**config.mk**
```make
export PLATFORM = asap7
export DESIGN_NAME = multi_product_vending_machine
export DESIGN_NICKNAME = d
export VERILOG_FILES = /design/src/rtl/multi_product_vending_machine.sv
export SDC_FILE = /design/constraint.sdc
export NUM_CORES = 1
export LEC_CHECK = 0
export ABC_AREA = 0
export BUFFER_PORTS_ARGS = -buffer_cell BUFx2_ASAP7_75t_R
export CAP_MARGIN = 20
export CORE_AREA = 1.5 1.5 9.1 9.3
export CORNER = BC
export DETAILED_ROUTE_END_ITERATION = 6
export DIE_AREA = 0 0 10.6 10.8
export PLACE_DENSITY_LB_ADDON = 0.1
export SYNTH_ARGS = -nofsm -noshare
export SYNTH_HDL_FRONTEND = slang
export SYNTH_SLANG_ARGS = --single-unit
```
**constraint.sdc**
```tcl
# times in ps, capacitances in fF
create_clock -name clk -period 838 [get_ports clk]
set_input_delay 167.6 -clock clk [delete_from_list [all_inputs] [get_ports clk]]
set_output_delay 167.6 -clock clk [all_outputs]
set_load 5 [all_outputs]
```
**src/rtl/multi_product_vending_machine.sv**
```systemverilog
// rtl/multi_product_vending_machine.sv - multi-product coin vending controller with change return
//
// Purpose: accepts coins (1/2/5/10 units) up to MAX_CREDIT, vends product i at
//   BASE_PRICE + i*PRICE_STEP, and returns leftover credit as change, one coin
//   per cycle, largest denomination first.
// Ports:
//   clk, reset (sync, active low)
//   coin_valid/coin_value      : coin presented (00=1, 01=2, 10=5, 11=10)
//   sel_valid/sel_id           : product selection
//   cancel                     : refund request
//   credit                     : current credit
//   coin_reject, sel_error     : one-cycle refusal pulses
//   dispense_valid/dispense_id : one-cycle vend pulse
//   change_coin_valid/_value   : one change coin per cycle
//   busy                       : high while vending or returning change
// Build option: define VEND_STOCK_EN for per-product 4-bit stock counters.
module multi_product_vending_machine #(
  parameter int AMT_W        = 8,
  parameter int NUM_PRODUCTS = 4,
  parameter int BASE_PRICE   = 7,
  parameter int PRICE_STEP   = 3,
  parameter int MAX_CREDIT   = 50,
  localparam int SEL_W = (NUM_PRODUCTS > 1) ? $clog2(NUM_PRODUCTS) : 1
) (
  input  logic             clk,
  input  logic             reset,
  input  logic             coin_valid,
  input  logic [1:0]       coin_value,
  input  logic             sel_valid,
  input  logic [SEL_W-1:0] sel_id,
  input  logic             cancel,
  output logic [AMT_W-1:0] credit,
  output logic             coin_reject,
  output logic             sel_error,
  output logic             dispense_valid,
  output logic [SEL_W-1:0] dispense_id,
  output logic             change_coin_valid,
  output logic [1:0]       change_coin_value,
  output logic             busy
);

  typedef enum logic [1:0] {IDLE, CREDIT, VEND, CHANGE} state_t;

  function automatic logic [AMT_W-1:0] coin_amt(input logic [1:0] code);
    case (code)
      2'b00:   coin_amt = AMT_W'(1);
      2'b01:   coin_amt = AMT_W'(2);
      2'b10:   coin_amt = AMT_W'(5);
      default: coin_amt = AMT_W'(10);
    endcase
  endfunction

  function automatic logic [1:0] largest_coin(input logic [AMT_W-1:0] amt);
    if (amt >= AMT_W'(10))     largest_coin = 2'b11;
    else if (amt >= AMT_W'(5)) largest_coin = 2'b10;
    else if (amt >= AMT_W'(2)) largest_coin = 2'b01;
    else                       largest_coin = 2'b00;
  endfunction

  function automatic logic [AMT_W-1:0] price_of(input logic [SEL_W-1:0] id);
    price_of = AMT_W'(BASE_PRICE + PRICE_STEP * int'(id));
  endfunction

  state_t           state_q, state_d;
  logic [AMT_W-1:0] credit_q, credit_d;
  logic             coin_reject_q, coin_reject_d;
  logic             sel_error_q, sel_error_d;
  logic             dispense_valid_q, dispense_valid_d;
  logic [SEL_W-1:0] dispense_id_q, dispense_id_d;
  logic             change_valid_q, change_valid_d;
  logic [1:0]       change_value_q, change_value_d;
  logic             busy_q, busy_d;

  logic [AMT_W:0]   coin_sum;
  logic             over_max;
  logic             sel_ok;
  logic             in_stock;

`ifdef VEND_STOCK_EN
  logic [3:0] stock_q [2**SEL_W];
  logic [3:0] stock_d [2**SEL_W];
  assign in_stock = (stock_q[sel_id] != 4'd0);
`else
  assign in_stock = 1'b1;
`endif

  // One extra bit so the ceiling check cannot wrap.
  assign coin_sum = {1'b0, credit_q} + {1'b0, coin_amt(coin_value)};
  assign over_max = coin_sum > (AMT_W+1)'(MAX_CREDIT);
  assign sel_ok   = (int'(sel_id) < NUM_PRODUCTS) && (credit_q >= price_of(sel_id)) && in_stock;

  always_comb begin
    state_d          = state_q;
    credit_d         = credit_q;
    dispense_id_d    = dispense_id_q;
    dispense_valid_d = 1'b0;
    coin_reject_d    = 1'b0;
    sel_error_d      = 1'b0;
    change_valid_d   = 1'b0;
    change_value_d   = 2'b00;
`ifdef VEND_STOCK_EN
    stock_d = stock_q;
`endif

    // A coin is only taken when nothing else competes for the cycle.
    if (coin_valid && ((state_q == VEND) || (state_q == CHANGE) || sel_valid || cancel || over_max))
      coin_reject_d = 1'b1;

    case (state_q)
      IDLE, CREDIT: begin
        if (cancel && (state_q == CREDIT)) begin
          state_d = CHANGE;
        end else if (sel_valid) begin
          if ((state_q == CREDIT) && sel_ok) begin
            credit_d         = credit_q - price_of(sel_id);
            dispense_id_d    = sel_id;
            dispense_valid_d = 1'b1;
            state_d          = VEND;
`ifdef VEND_STOCK_EN
            stock_d[sel_id] = stock_q[sel_id] - 4'd1;
`endif
          end else begin
            sel_error_d = 1'b1;
          end
        end else if (coin_valid && !coin_reject_d) begin
          credit_d = coin_sum[AMT_W-1:0];
          state_d  = CREDIT;
        end
      end
      VEND: begin
        sel_error_d = sel_valid;
        state_d     = (credit_q != '0) ? CHANGE : IDLE;
      end
      CHANGE: begin
        sel_error_d = sel_valid;
        credit_d    = credit_q - coin_amt(largest_coin(credit_q));
        state_d     = (credit_d == '0) ? IDLE : CHANGE;
      end
      default: state_d = IDLE;
    endcase

    // The coin shown in a CHANGE cycle is the one that cycle's credit pays out.
    if (state_d == CHANGE) begin
      change_valid_d = 1'b1;
      change_value_d = largest_coin(credit_d);
    end
    busy_d = (state_d == VEND) || (state_d == CHANGE);
  end

  always_ff @(posedge clk) begin
    if (!reset) begin
      state_q          <= IDLE;
      credit_q         <= '0;
      coin_reject_q    <= 1'b0;
      sel_error_q      <= 1'b0;
      dispense_valid_q <= 1'b0;
      dispense_id_q    <= '0;
      change_valid_q   <= 1'b0;
      change_value_q   <= 2'b00;
      busy_q           <= 1'b0;
`ifdef VEND_STOCK_EN
      for (int i = 0; i < 2**SEL_W; i++) stock_q[i] <= 4'd15;
`endif
    end else begin
      state_q          <= state_d;
      credit_q         <= credit_d;
      coin_reject_q    <= coin_reject_d;
      sel_error_q      <= sel_error_d;
      dispense_valid_q <= dispense_valid_d;
      dispense_id_q    <= dispense_id_d;
      change_valid_q   <= change_valid_d;
      change_value_q   <= change_value_d;
      busy_q           <= busy_d;
`ifdef VEND_STOCK_EN
      stock_q <= stock_d;
`endif
    end
  end

  assign credit            = credit_q;
  assign coin_reject       = coin_reject_q;
  assign sel_error         = sel_error_q;
  assign dispense_valid    = dispense_valid_q;
  assign dispense_id       = dispense_id_q;
  assign change_coin_valid = change_valid_q;
  assign change_coin_value = change_value_q;
  assign busy              = busy_q;

endmodule

```
==> results of run 1 <==
## cells in the mapped netlist (6+ instances only)
| library cell | count |
|---|---|
| AND3x1 | 11 |
| NAND2x1 | 15 |
| BUFx3 | 6 |
| BUFx2 | 8 |
| AND2x2 | 11 |
| AO21x1 | 22 |
| NOR2x1 | 11 |
| INVx1 | 29 |
| OR4x1 | 6 |
| AND4x1 | 9 |
| OA211x2 | 13 |
| OA21x2 | 17 |
| DFFHQNx1 | 18 |
## flip-flops by register name, summed over array words and instances, names as in the netlist
name and count:
credit 8, change_coin_value 2, dispense_id 2, state_q 2, change_coin_valid 1, coin_reject 1
dispense_valid 1, sel_error 1
## worst max-delay path, cell delays in order
cell and delay (ps):
BUFx2 16, INVx1 16, AND2x2 21, FAx1 15, INVx1 15, FAx1 18, INVx1 20, AO32x1 29
OA211x2 33, NOR2x2 18, AND5x1 34, NOR2x1 11, XNOR2x1 19, OR5x1 33, OA21x2 17
## per-stage QoR
stage               power, mW  worst slack [ps]    util
global route           0.1661             378.2  0.5230
finish                 0.1608             386.7  0.5230
CTS                    0.1606             387.8  0.5230
detailed placement     0.1433             348.5  0.5171
floorplan              0.1361             385.5       -
global placement       0.1436             352.6  0.5171
## cell families after synthesis
logic type / Yosys count
xor+xnor: 8
compound gates: 74
flops: 18
buf+inv: 51
simple gates: 92
fa+ha+maj: 4
## final timing paths
path	start	endpoint	cells after the start
setup reg to reg	credit[0]$_SDFF_PN0_	change_coin_value[1]$_SDFF_PN0_	13
hold / removal	dispense_id[1]$_SDFFE_PN0P_	dispense_id[1]$_SDFFE_PN0P_	2
setup / recovery	sel_id[0]	change_coin_value[1]$_SDFF_PN0_	15
hold reg to reg	dispense_id[1]$_SDFFE_PN0P_	dispense_id[1]$_SDFFE_PN0P_	2
## final cells by class
type | count | area share
tap | 56 | 0.05463
timing repair buffer | 25 | 0.06098
sequential | 18 | 0.1756
multi-input combinational | 178 | 0.6473
clock buffer | 4 | 0.01122
inverter | 33 | 0.05024
## power breakdown
| part | total (mW) | internal [mW] | switching [mW] |
|---|---|---|---|
| clock network | 0.0183 | 0.00773 | 0.0106 |
| registers | 0.0494 | 0.0377 | 0.0117 |
| logic | 0.0931 | 0.0453 | 0.0477 |
| total | 0.161 | 0.0908 | 0.0700 |
## metal layers
layer / track usage / routed length (µm) / share of wire
M4: 0.01028 / 45 / 0.071
M3: 0.1458 / 323 / 0.51
M2: 0.1517 / 252 / 0.40
M6: 0 / 0 / 0
M7: 0 / 0 / 0
M5: 0.01719 / 15 / 0.024
==> impl_metrics.ini, run 1 <==
[grt]
grt_overflow = 0
grt.total_usage = 0.06779
grt_max_degree = 22
grt_pass1_wl_um = 1003
grt_pass1_vias = 2079

[route]
vias_per_cell = 7.322
wl_per_cell_um = 2.025
vias = 2299
first_iter_violations = 83
dr.pass1.iters = 3
postRouteAntennaNets = 0
totalWireLength_um = 636
post-route-drc-count = 0

[timing]
rsz0062_at_grt = false
final-hold-violation-count = 0
period_minus_slack_ps = 451.3
drv_slew = 0
skew_ps = 2.510
max_freq_mhz = 2216
relSlewSlack = 0.5815
setup_violations = 0
setup_tns_ps = 0
tightestPinTransition_ps = 133.9
holdWs_ps = 57.35
finalCritPeriodShare = 0.5386

[synth]
synth_flop_cell = DFFHQNx1
yosys.area_share.simple = 0.3258
yosysSeqAreaShare = 0.1892
synth_area_leaders = DFFHQNx1 (19%), AO21x1 (6.9%), OA21x2 (6.3%), OA211x2 (5.5%), NAND2x1 (4.7%)
syn-mean-instance-area_um2 = 0.1123
synthAdderAreaFrac = 0.02943
ys_ff_latch = 18
syn_inst = 247
synth_top_area_share = 0.1892
synth_top_cell_by_area = DFFHQNx1
synth_xor_area_frac = 0.04729
syn_nets = 260
synth_comb_area_leader = simple AND/OR/NAND/NOR gates
synth_compound_area_frac = 0.2948
synthDistinctLibCells = 43
yosysWarnings = 1
syn_area_um2 = 27.75
async_reset_ff_frac = 0

[clocking]
hold_buffers = 0
clockBufferDepth = 2
cts_setup_buffers = 0
cts_root_buffer = BUFx2
cts_made_buffers = 3
cts_sinks = 18
cts_resized = 0
cts_max_level = 1
clk_latency_ps = 34
tritoncts = built
clkTransAtPathRegs_ps = 23

[layout]
multiInputGateArea_um2 = 19.35
regArea_um2 = 5.249
antenna_cells = 0
stdcell_area_um2 = 29.89
fill_cells = 329
final_cell_mix = INVx1 (29), BUFx2 (28), AO21x1 (22)
layout-drive-gt1-share = 0.3643
syn2layout_area_growth_pct = 7.724
final_common_cell = INVx1
nets = 272
finalNonFillerCells = 314

[worst_setup_path]
crit_arrival_ps = 486
crit_required_ps = 873
endpoint_kind = register
critPathKind = input pin to register
r2r_slack_ps = 470
worst-path-max-fanout = 8
setup.worst_path.start_class = input pin

[die]
coreArea_um2 = 57.15
initial_core_util = 0.4855
dieWidth_um = 10.60
num_rows = 28
dieHeight_um = 10.80
ios = 26
die_area_um2 = 114.5

[power]
p_per_area_nw_per_um2 = 5378
p_leak_nw = 19.31
peakVddDrop_uv = 666.8

[placed_design]
dp.cells = 310
hpwl_um = 490.6
placed_cell_area_um2 = 29.55
portBuffers = 25
globalplace.congestion = 0.5345

[outcome]
outcome = finished, final reports clean

[flow_run]
maxCapViolCount = 0

[min_path]
hold_class = register to register
Power figures use the tool's default switching activity.
==> run 2, diff against run 1 <==
ABC_AREA = 1   (was 0)
CORE_AREA = 1.5 1.5 9.4 9.6   (was 1.5 1.5 9.1 9.3)
DIE_AREA = 0 0 10.9 11.1   (was 0 0 10.6 10.8)
clock period = 439 ps   (was 838 ps; I/O delays follow)
==> run 2 against run 1 <==
Compared with the run above:
- clock power up 96%
- largest cell class unchanged
- flip-flop and latch count unchanged
- core utilization up 1.4 points
- wire length is 5.5% lower
- combinational power rose to 3.6 times the previous value
==> impl_metrics.ini, run 2 <==
[timing]
tightestPinTransition_ps = 94.81
finalCritPeriodShare = 0.8336
max_freq_mhz = 2733
final-hold-violation-count = 0
setup_tns_ps = 0
skew_ps = 3.988
period_minus_slack_ps = 365.9
relSlewSlack = 0.7037
setup_violations = 0
drv_slew = 0
rsz0062_at_grt = false

[layout]
largest_register_ffs = 8
final_cell_mix = INVx1 (45), NOR2x1 (30), OAI21x1 (29)
fill_cells = 364
final_common_cell = INVx1
layout-drive-gt1-share = 0.2736
stdcell_area_um2 = 33.13
nets = 310
antenna_cells = 0
syn2layout_area_growth_pct = 9.757

[die]
ios = 26
coreArea_um2 = 61.73
die_area_um2 = 121.0
num_rows = 29
dieHeight_um = 11.10
dieWidth_um = 10.90
initial_core_util = 0.4889

[worst_setup_path]
setup.worst_path.start_class = register
slowest_stage = DFFHQNx1
crit_path_start = credit[0]$_SDFF_PN0_
slowest_delay_ps = 60
endpoint_kind = register
r2r_start = credit[0]$_SDFF_PN0_
path_depth = 18
crit_arrival_ps = 395
reg2reg_depth = 18
worst-path-max-fanout = 9
path_delay_family = simple AND/OR/NAND/NOR gates
crit_path_end = change_coin_value[0]$_SDFF_PN0_
r2r_slack_ps = 73
path_common_cell = NOR2x1
path_cells = INVx4 -> NOR2x1 -> FAx1 -> INVx1 -> FAx1 -> INVx1 -> FAx1 -> INVx1 -> FAx1 -> NOR3x1 -> AND3x1 -> NOR2x1 -> AOI21x1 -> NAND3x1 -> NOR2x1 -> NAND2x1 -> NOR2x1 -> NOR2x1
r2r_end = change_coin_value[0]$_SDFF_PN0_
crit_required_ps = 468
cp_num_buf_inv = 4
critPathKind = register to register

[route]
wl_per_cell_um = 1.698
vias_per_cell = 6.350
routed-wl-m4_um = 45
post-route-drc-count = 0
top_layer_used = M5
dr.pass1.iters = 2
totalWireLength_um = 601
first_iter_violations = 54
wl_m2_um = 247
vias = 2248
postRouteAntennaNets = 0
wl_m3_um = 295

[clocking]
cts_root_buffer = BUFx2
hold_buffers = 0
cts_sinks = 18
cts_made_buffers = 3
tritoncts = built
clk_latency_ps = 36
cts_setup_buffers = 0
cts_max_level = 1
clkTransAtPathRegs_ps = 26
clockBufferDepth = 2
cts_resized = 0

[synth]
synth_top_area_share = 0.1739
synth_commonest_cells = INVx1 (45), NOR2x1 (30), OAI21x1 (29)
yosysMostFrequentCell = INVx1
yosysSeqAreaShare = 0.1739
synth_flop_cell = DFFHQNx1
yosysWarnings = 1
async_reset_ff_frac = 0
synth_area_leaders = DFFHQNx1 (17%), OAI21x1 (11%), AOI21x1 (9.3%), NOR2x1 (8.7%), NAND2x1 (6.7%)
syn_inst = 275
synthDistinctLibCells = 32
syn_nets = 288
ys_ff_latch = 18
syn-mean-instance-area_um2 = 0.1097
syn_area_um2 = 30.18
synth_top_cell_by_area = DFFHQNx1

[placed_design]
globalplace.congestion = 0.5197
portBuffers = 25
placed_cell_area_um2 = 32.79
hpwl_um = 506

[power]
peakVddDrop_uv = 2367
p_leak_nw = 20.89
report.power.total_mw = 0.4712
p_per_area_nw_per_um2 = 14230

[grt]
grt.total_usage = 0.06150
grt_max_degree = 13
grt_pass1_vias = 2095
grt_overflow = 0
grt_pass1_wl_um = 976

[outcome]
outcome = finished, final reports clean

[flow_run]
maxCapViolCount = 0

[min_path]
hold_class = register to register
[run 2: cell types whose count changed after synthesis, moves of 6 or more]
cell     previous run  this run
OA211x2            13         2
INVx1              29        45
NAND2x1            15        23
AND4x1              9         1
AOI21x1             3        24
NAND2x2             0         6
NOR2x1             11        30
AO21x1             22        13
OAI21x1             5        29
[run 2: power by group]
part	switching, mW	total (mW)	internal, mW
clock network	0.0211	0.0359	0.0148
registers	0.0188	0.0988	0.0800
logic	0.205	0.337	0.132
[run 2: final cells by class]
| cell class | instances | area, µm² | share of cell area |
|---|---|---|---|
| Multi-Input combinational cell | 195 | 21.35 | 0.6444 |
| Sequential cell | 18 | 5.249 | 0.1585 |
| Inverter | 51 | 2.420 | 0.07306 |
| Timing Repair Buffer | 28 | 2.085 | 0.06294 |
| Tap cell | 58 | 1.691 | 0.05106 |
| Clock buffer | 4 | 0.3353 | 0.01012 |
[run 2: how the worst min path moves through the flow]
stage / start / to / slack [ps] / depth (start not counted)
final: dispense_id[0]$_SDFFE_PN0P_ / dispense_id[0]$_SDFFE_PN0P_ / 52 / 2
after global routing: dispense_id[0]$_SDFFE_PN0P_ / dispense_id[0]$_SDFFE_PN0P_ / 54 / 2
after CTS: dispense_id[0]$_SDFFE_PN0P_ / dispense_id[0]$_SDFFE_PN0P_ / 52 / 2
after detailed placement: dispense_id[0]$_SDFFE_PN0P_ / dispense_id[0]$_SDFFE_PN0P_ / 52 / 2
after global placement: dispense_id[1]$_SDFFE_PN0P_ / dispense_id[1]$_SDFFE_PN0P_ / 51 / 2
after floorplan: credit[7]$_SDFF_PN0_ / credit[7]$_SDFF_PN0_ / 53 / 2
[run 2: metal layers]
metal  vias up  track usage
M1         907            -
M2        1225       0.1397
M3         100       0.1296
M4          16      0.01633
M5           0     0.008591
M6           0            0
M7           -            0
[run 2: cell families after synthesis]
family | share of synthesized area
AO/OA/AOI/OAI | 0.3092
XOR/XNOR | 0.04879
adder cells (fa/ha/maj) | 0.02705
buffers and inverters | 0.1188
flip-flops | 0.1739
AND/OR/NAND/NOR | 0.3222
[run 2: worst min-delay path: stages, from the launching register on]
cell      delay [ps]
DFFHQNx1          38
INVx1              7
OA211x2           21
[run 2: through the flow]
stage | hold slack, ps | instances | util | setup WS, ps
finish | 52.38 | 354 | 0.5366 | 73.07
detailed placement | 51.52 | 350 | 0.5312 | 48.01
global placement | 51.26 | 350 | 0.5312 | 51.50
CTS | 52.47 | 354 | 0.5366 | 73.47
global route | 54.00 | 354 | 0.5366 | 54.85
floorplan | 53.07 | 275 | - | 82.84
==> run 3, diff against run 2 <==
clock period = 340 ps   (was 439 ps; I/O delays follow)
==> run 3 against run 2 <==
Compared with the run above:
- fmax increased by 14%
- clock power is 30% higher
- power rose by 35%
- cell area grew 5.2%
- combinational power grew 39%
- die area stayed put
- clock skew fell by 1.3 ps
- critical path type unchanged
- critical endpoint unchanged
==> impl_metrics.ini, run 3 (synthesis gave the netlist of run 2 again) <==
[outcome]
outcome = finished, final reports clean

[layout]
stdcell_area_um2 = 34.85
nets = 329
fill_cells = 359
syn2layout_area_growth_pct = 15.46
layout-drive-gt1-share = 0.3175
largest_register_ffs = 8
final_cell_mix = INVx1 (45), NOR2x1 (30), OAI21x1 (29)
finalNonFillerCells = 373
final_common_cell = INVx1
antenna_cells = 0

[route]
post-route-drc-count = 0
wl_m3_um = 304
dr.pass1.iters = 2
totalWireLength_um = 619
first_iter_violations = 8
vias_per_cell = 6.064
wl_per_cell_um = 1.660
wl_m2_um = 252
top_layer_used = M5
routed-wl-m4_um = 52
vias = 2262
postRouteAntennaNets = 0

[power]
p_leak_nw = 22.87
peakVddDrop_uv = 3592
p_per_area_nw_per_um2 = 18240

[worst_setup_path]
path_common_cell = NOR2x1
critPathKind = register to register
endpoint_kind = register
path_cells = INVx4 -> NOR2x1 -> FAx1 -> INVx1 -> FAx1 -> INVx1 -> FAx1 -> INVx1 -> FAx1 -> NOR3x1 -> AND3x1 -> NOR2x1 -> AOI21x1 -> NAND3x1 -> NOR2x1 -> NAND2x1 -> NOR2x1 -> NOR2x1
setup.worst_path.start_class = register
slowest_stage = DFFHQNx1
crit_arrival_ps = 347
slowest_delay_ps = 49
crit_required_ps = 367
crit_path_start = credit[0]$_SDFF_PN0_
r2r_start = credit[0]$_SDFF_PN0_
worst-path-max-fanout = 3
r2r_slack_ps = 20

[die]
dieWidth_um = 10.90
coreArea_um2 = 61.73
die_area_um2 = 121.0
num_rows = 29
ios = 26
dieHeight_um = 11.10
initial_core_util = 0.4889

[placed_design]
hpwl_um = 527.4
placed_cell_area_um2 = 34.51
portBuffers = 25
globalplace.congestion = 0.5314
dp.cells = 369

[flow_run]
maxCapViolCount = 0

[clocking]
cts_max_level = 1
clkTransAtPathRegs_ps = 25
clk_latency_ps = 34
cts_resized = 0
cts_root_buffer = BUFx2
tritoncts = built
cts_setup_buffers = 0
cts_sinks = 18
clockBufferDepth = 2
cts_made_buffers = 3
hold_buffers = 0

[timing]
period_minus_slack_ps = 320.3
rsz0062_at_grt = false
holdWs_ps = 45.13
relSlewSlack = 0.7661
final-hold-violation-count = 0
tightestPinTransition_ps = 74.84
skew_ps = 2.645
finalCritPeriodShare = 0.9420
drv_slew = 0
max_freq_mhz = 3122
setup_violations = 0

[grt]
grt_overflow = 0
grt_max_degree = 12
grt_pass1_wl_um = 1016
grt_pass1_vias = 2172
grt.total_usage = 0.06353

[min_path]
worstHoldStart = coin_valid
hold_class = input pin to register
## run 3: changes by cell type in the layout (fill, tap and decap cells not counted), sizes merged
cell,previous run,this run
BUF,32,51
## run 3: path summary, 6_finish.rpt
kind,endpoint,cells after the start
worst min register to register,dispense_id[0]$_SDFFE_PN0P_,2
worst max-delay path,change_coin_value[0]$_SDFF_PN0_,18
worst max register to register,change_coin_value[0]$_SDFF_PN0_,18
worst min-delay path,coin_reject$_SDFF_PN0_,2
## run 3: per-stage QoR
stage / util / total power, mW / setup slack [ps] / TNS [ps]
final: 0.5645 / 0.6357 / 19.73 / 0
after global routing: 0.5645 / 0.6610 / 1.696 / 0
after CTS: 0.5645 / 0.6390 / 15.41 / 0
after detailed placement: 0.5590 / 0.5946 / -17.05 / -32.06
after global placement: 0.5590 / 0.5936 / -13.80 / -25.79
after floorplan: - / 0.5287 / 2.830 / 0
## run 3: cell type report
| type | count | area (µm²) | share of cell area |
|---|---|---|---|
| Tap cell | 58 | 1.691 | 0.04854 |
| Multi-Input combinational cell | 195 | 21.35 | 0.6126 |
| Timing Repair Buffer | 47 | 3.805 | 0.1092 |
| Sequential cell | 18 | 5.249 | 0.1506 |
| Clock buffer | 4 | 0.3353 | 0.009623 |
| Inverter | 51 | 2.420 | 0.06946 |
## run 3: layer usage
layer,vias to the layer above,global-route usage
M5,0,0.006873
M1,948,-
M6,0,0
M7,-,0
M4,16,0.01764
M3,101,0.1324
M2,1197,0.1471
## run 3: report_power, final
group	switching [mW]	total (mW)	internal [mW]
combinational	0.276	0.468	0.192
clock	0.0274	0.0465	0.0191
sequential	0.0180	0.121	0.103
## run 3: critical path: cells and delay by family, from the launching register on
family | cells | cell delay, ps
flops | 1 | 49
simple gates | 9 | 121
buf+inv | 4 | 48
fa+ha+maj | 4 | 83
compound gates | 1 | 10
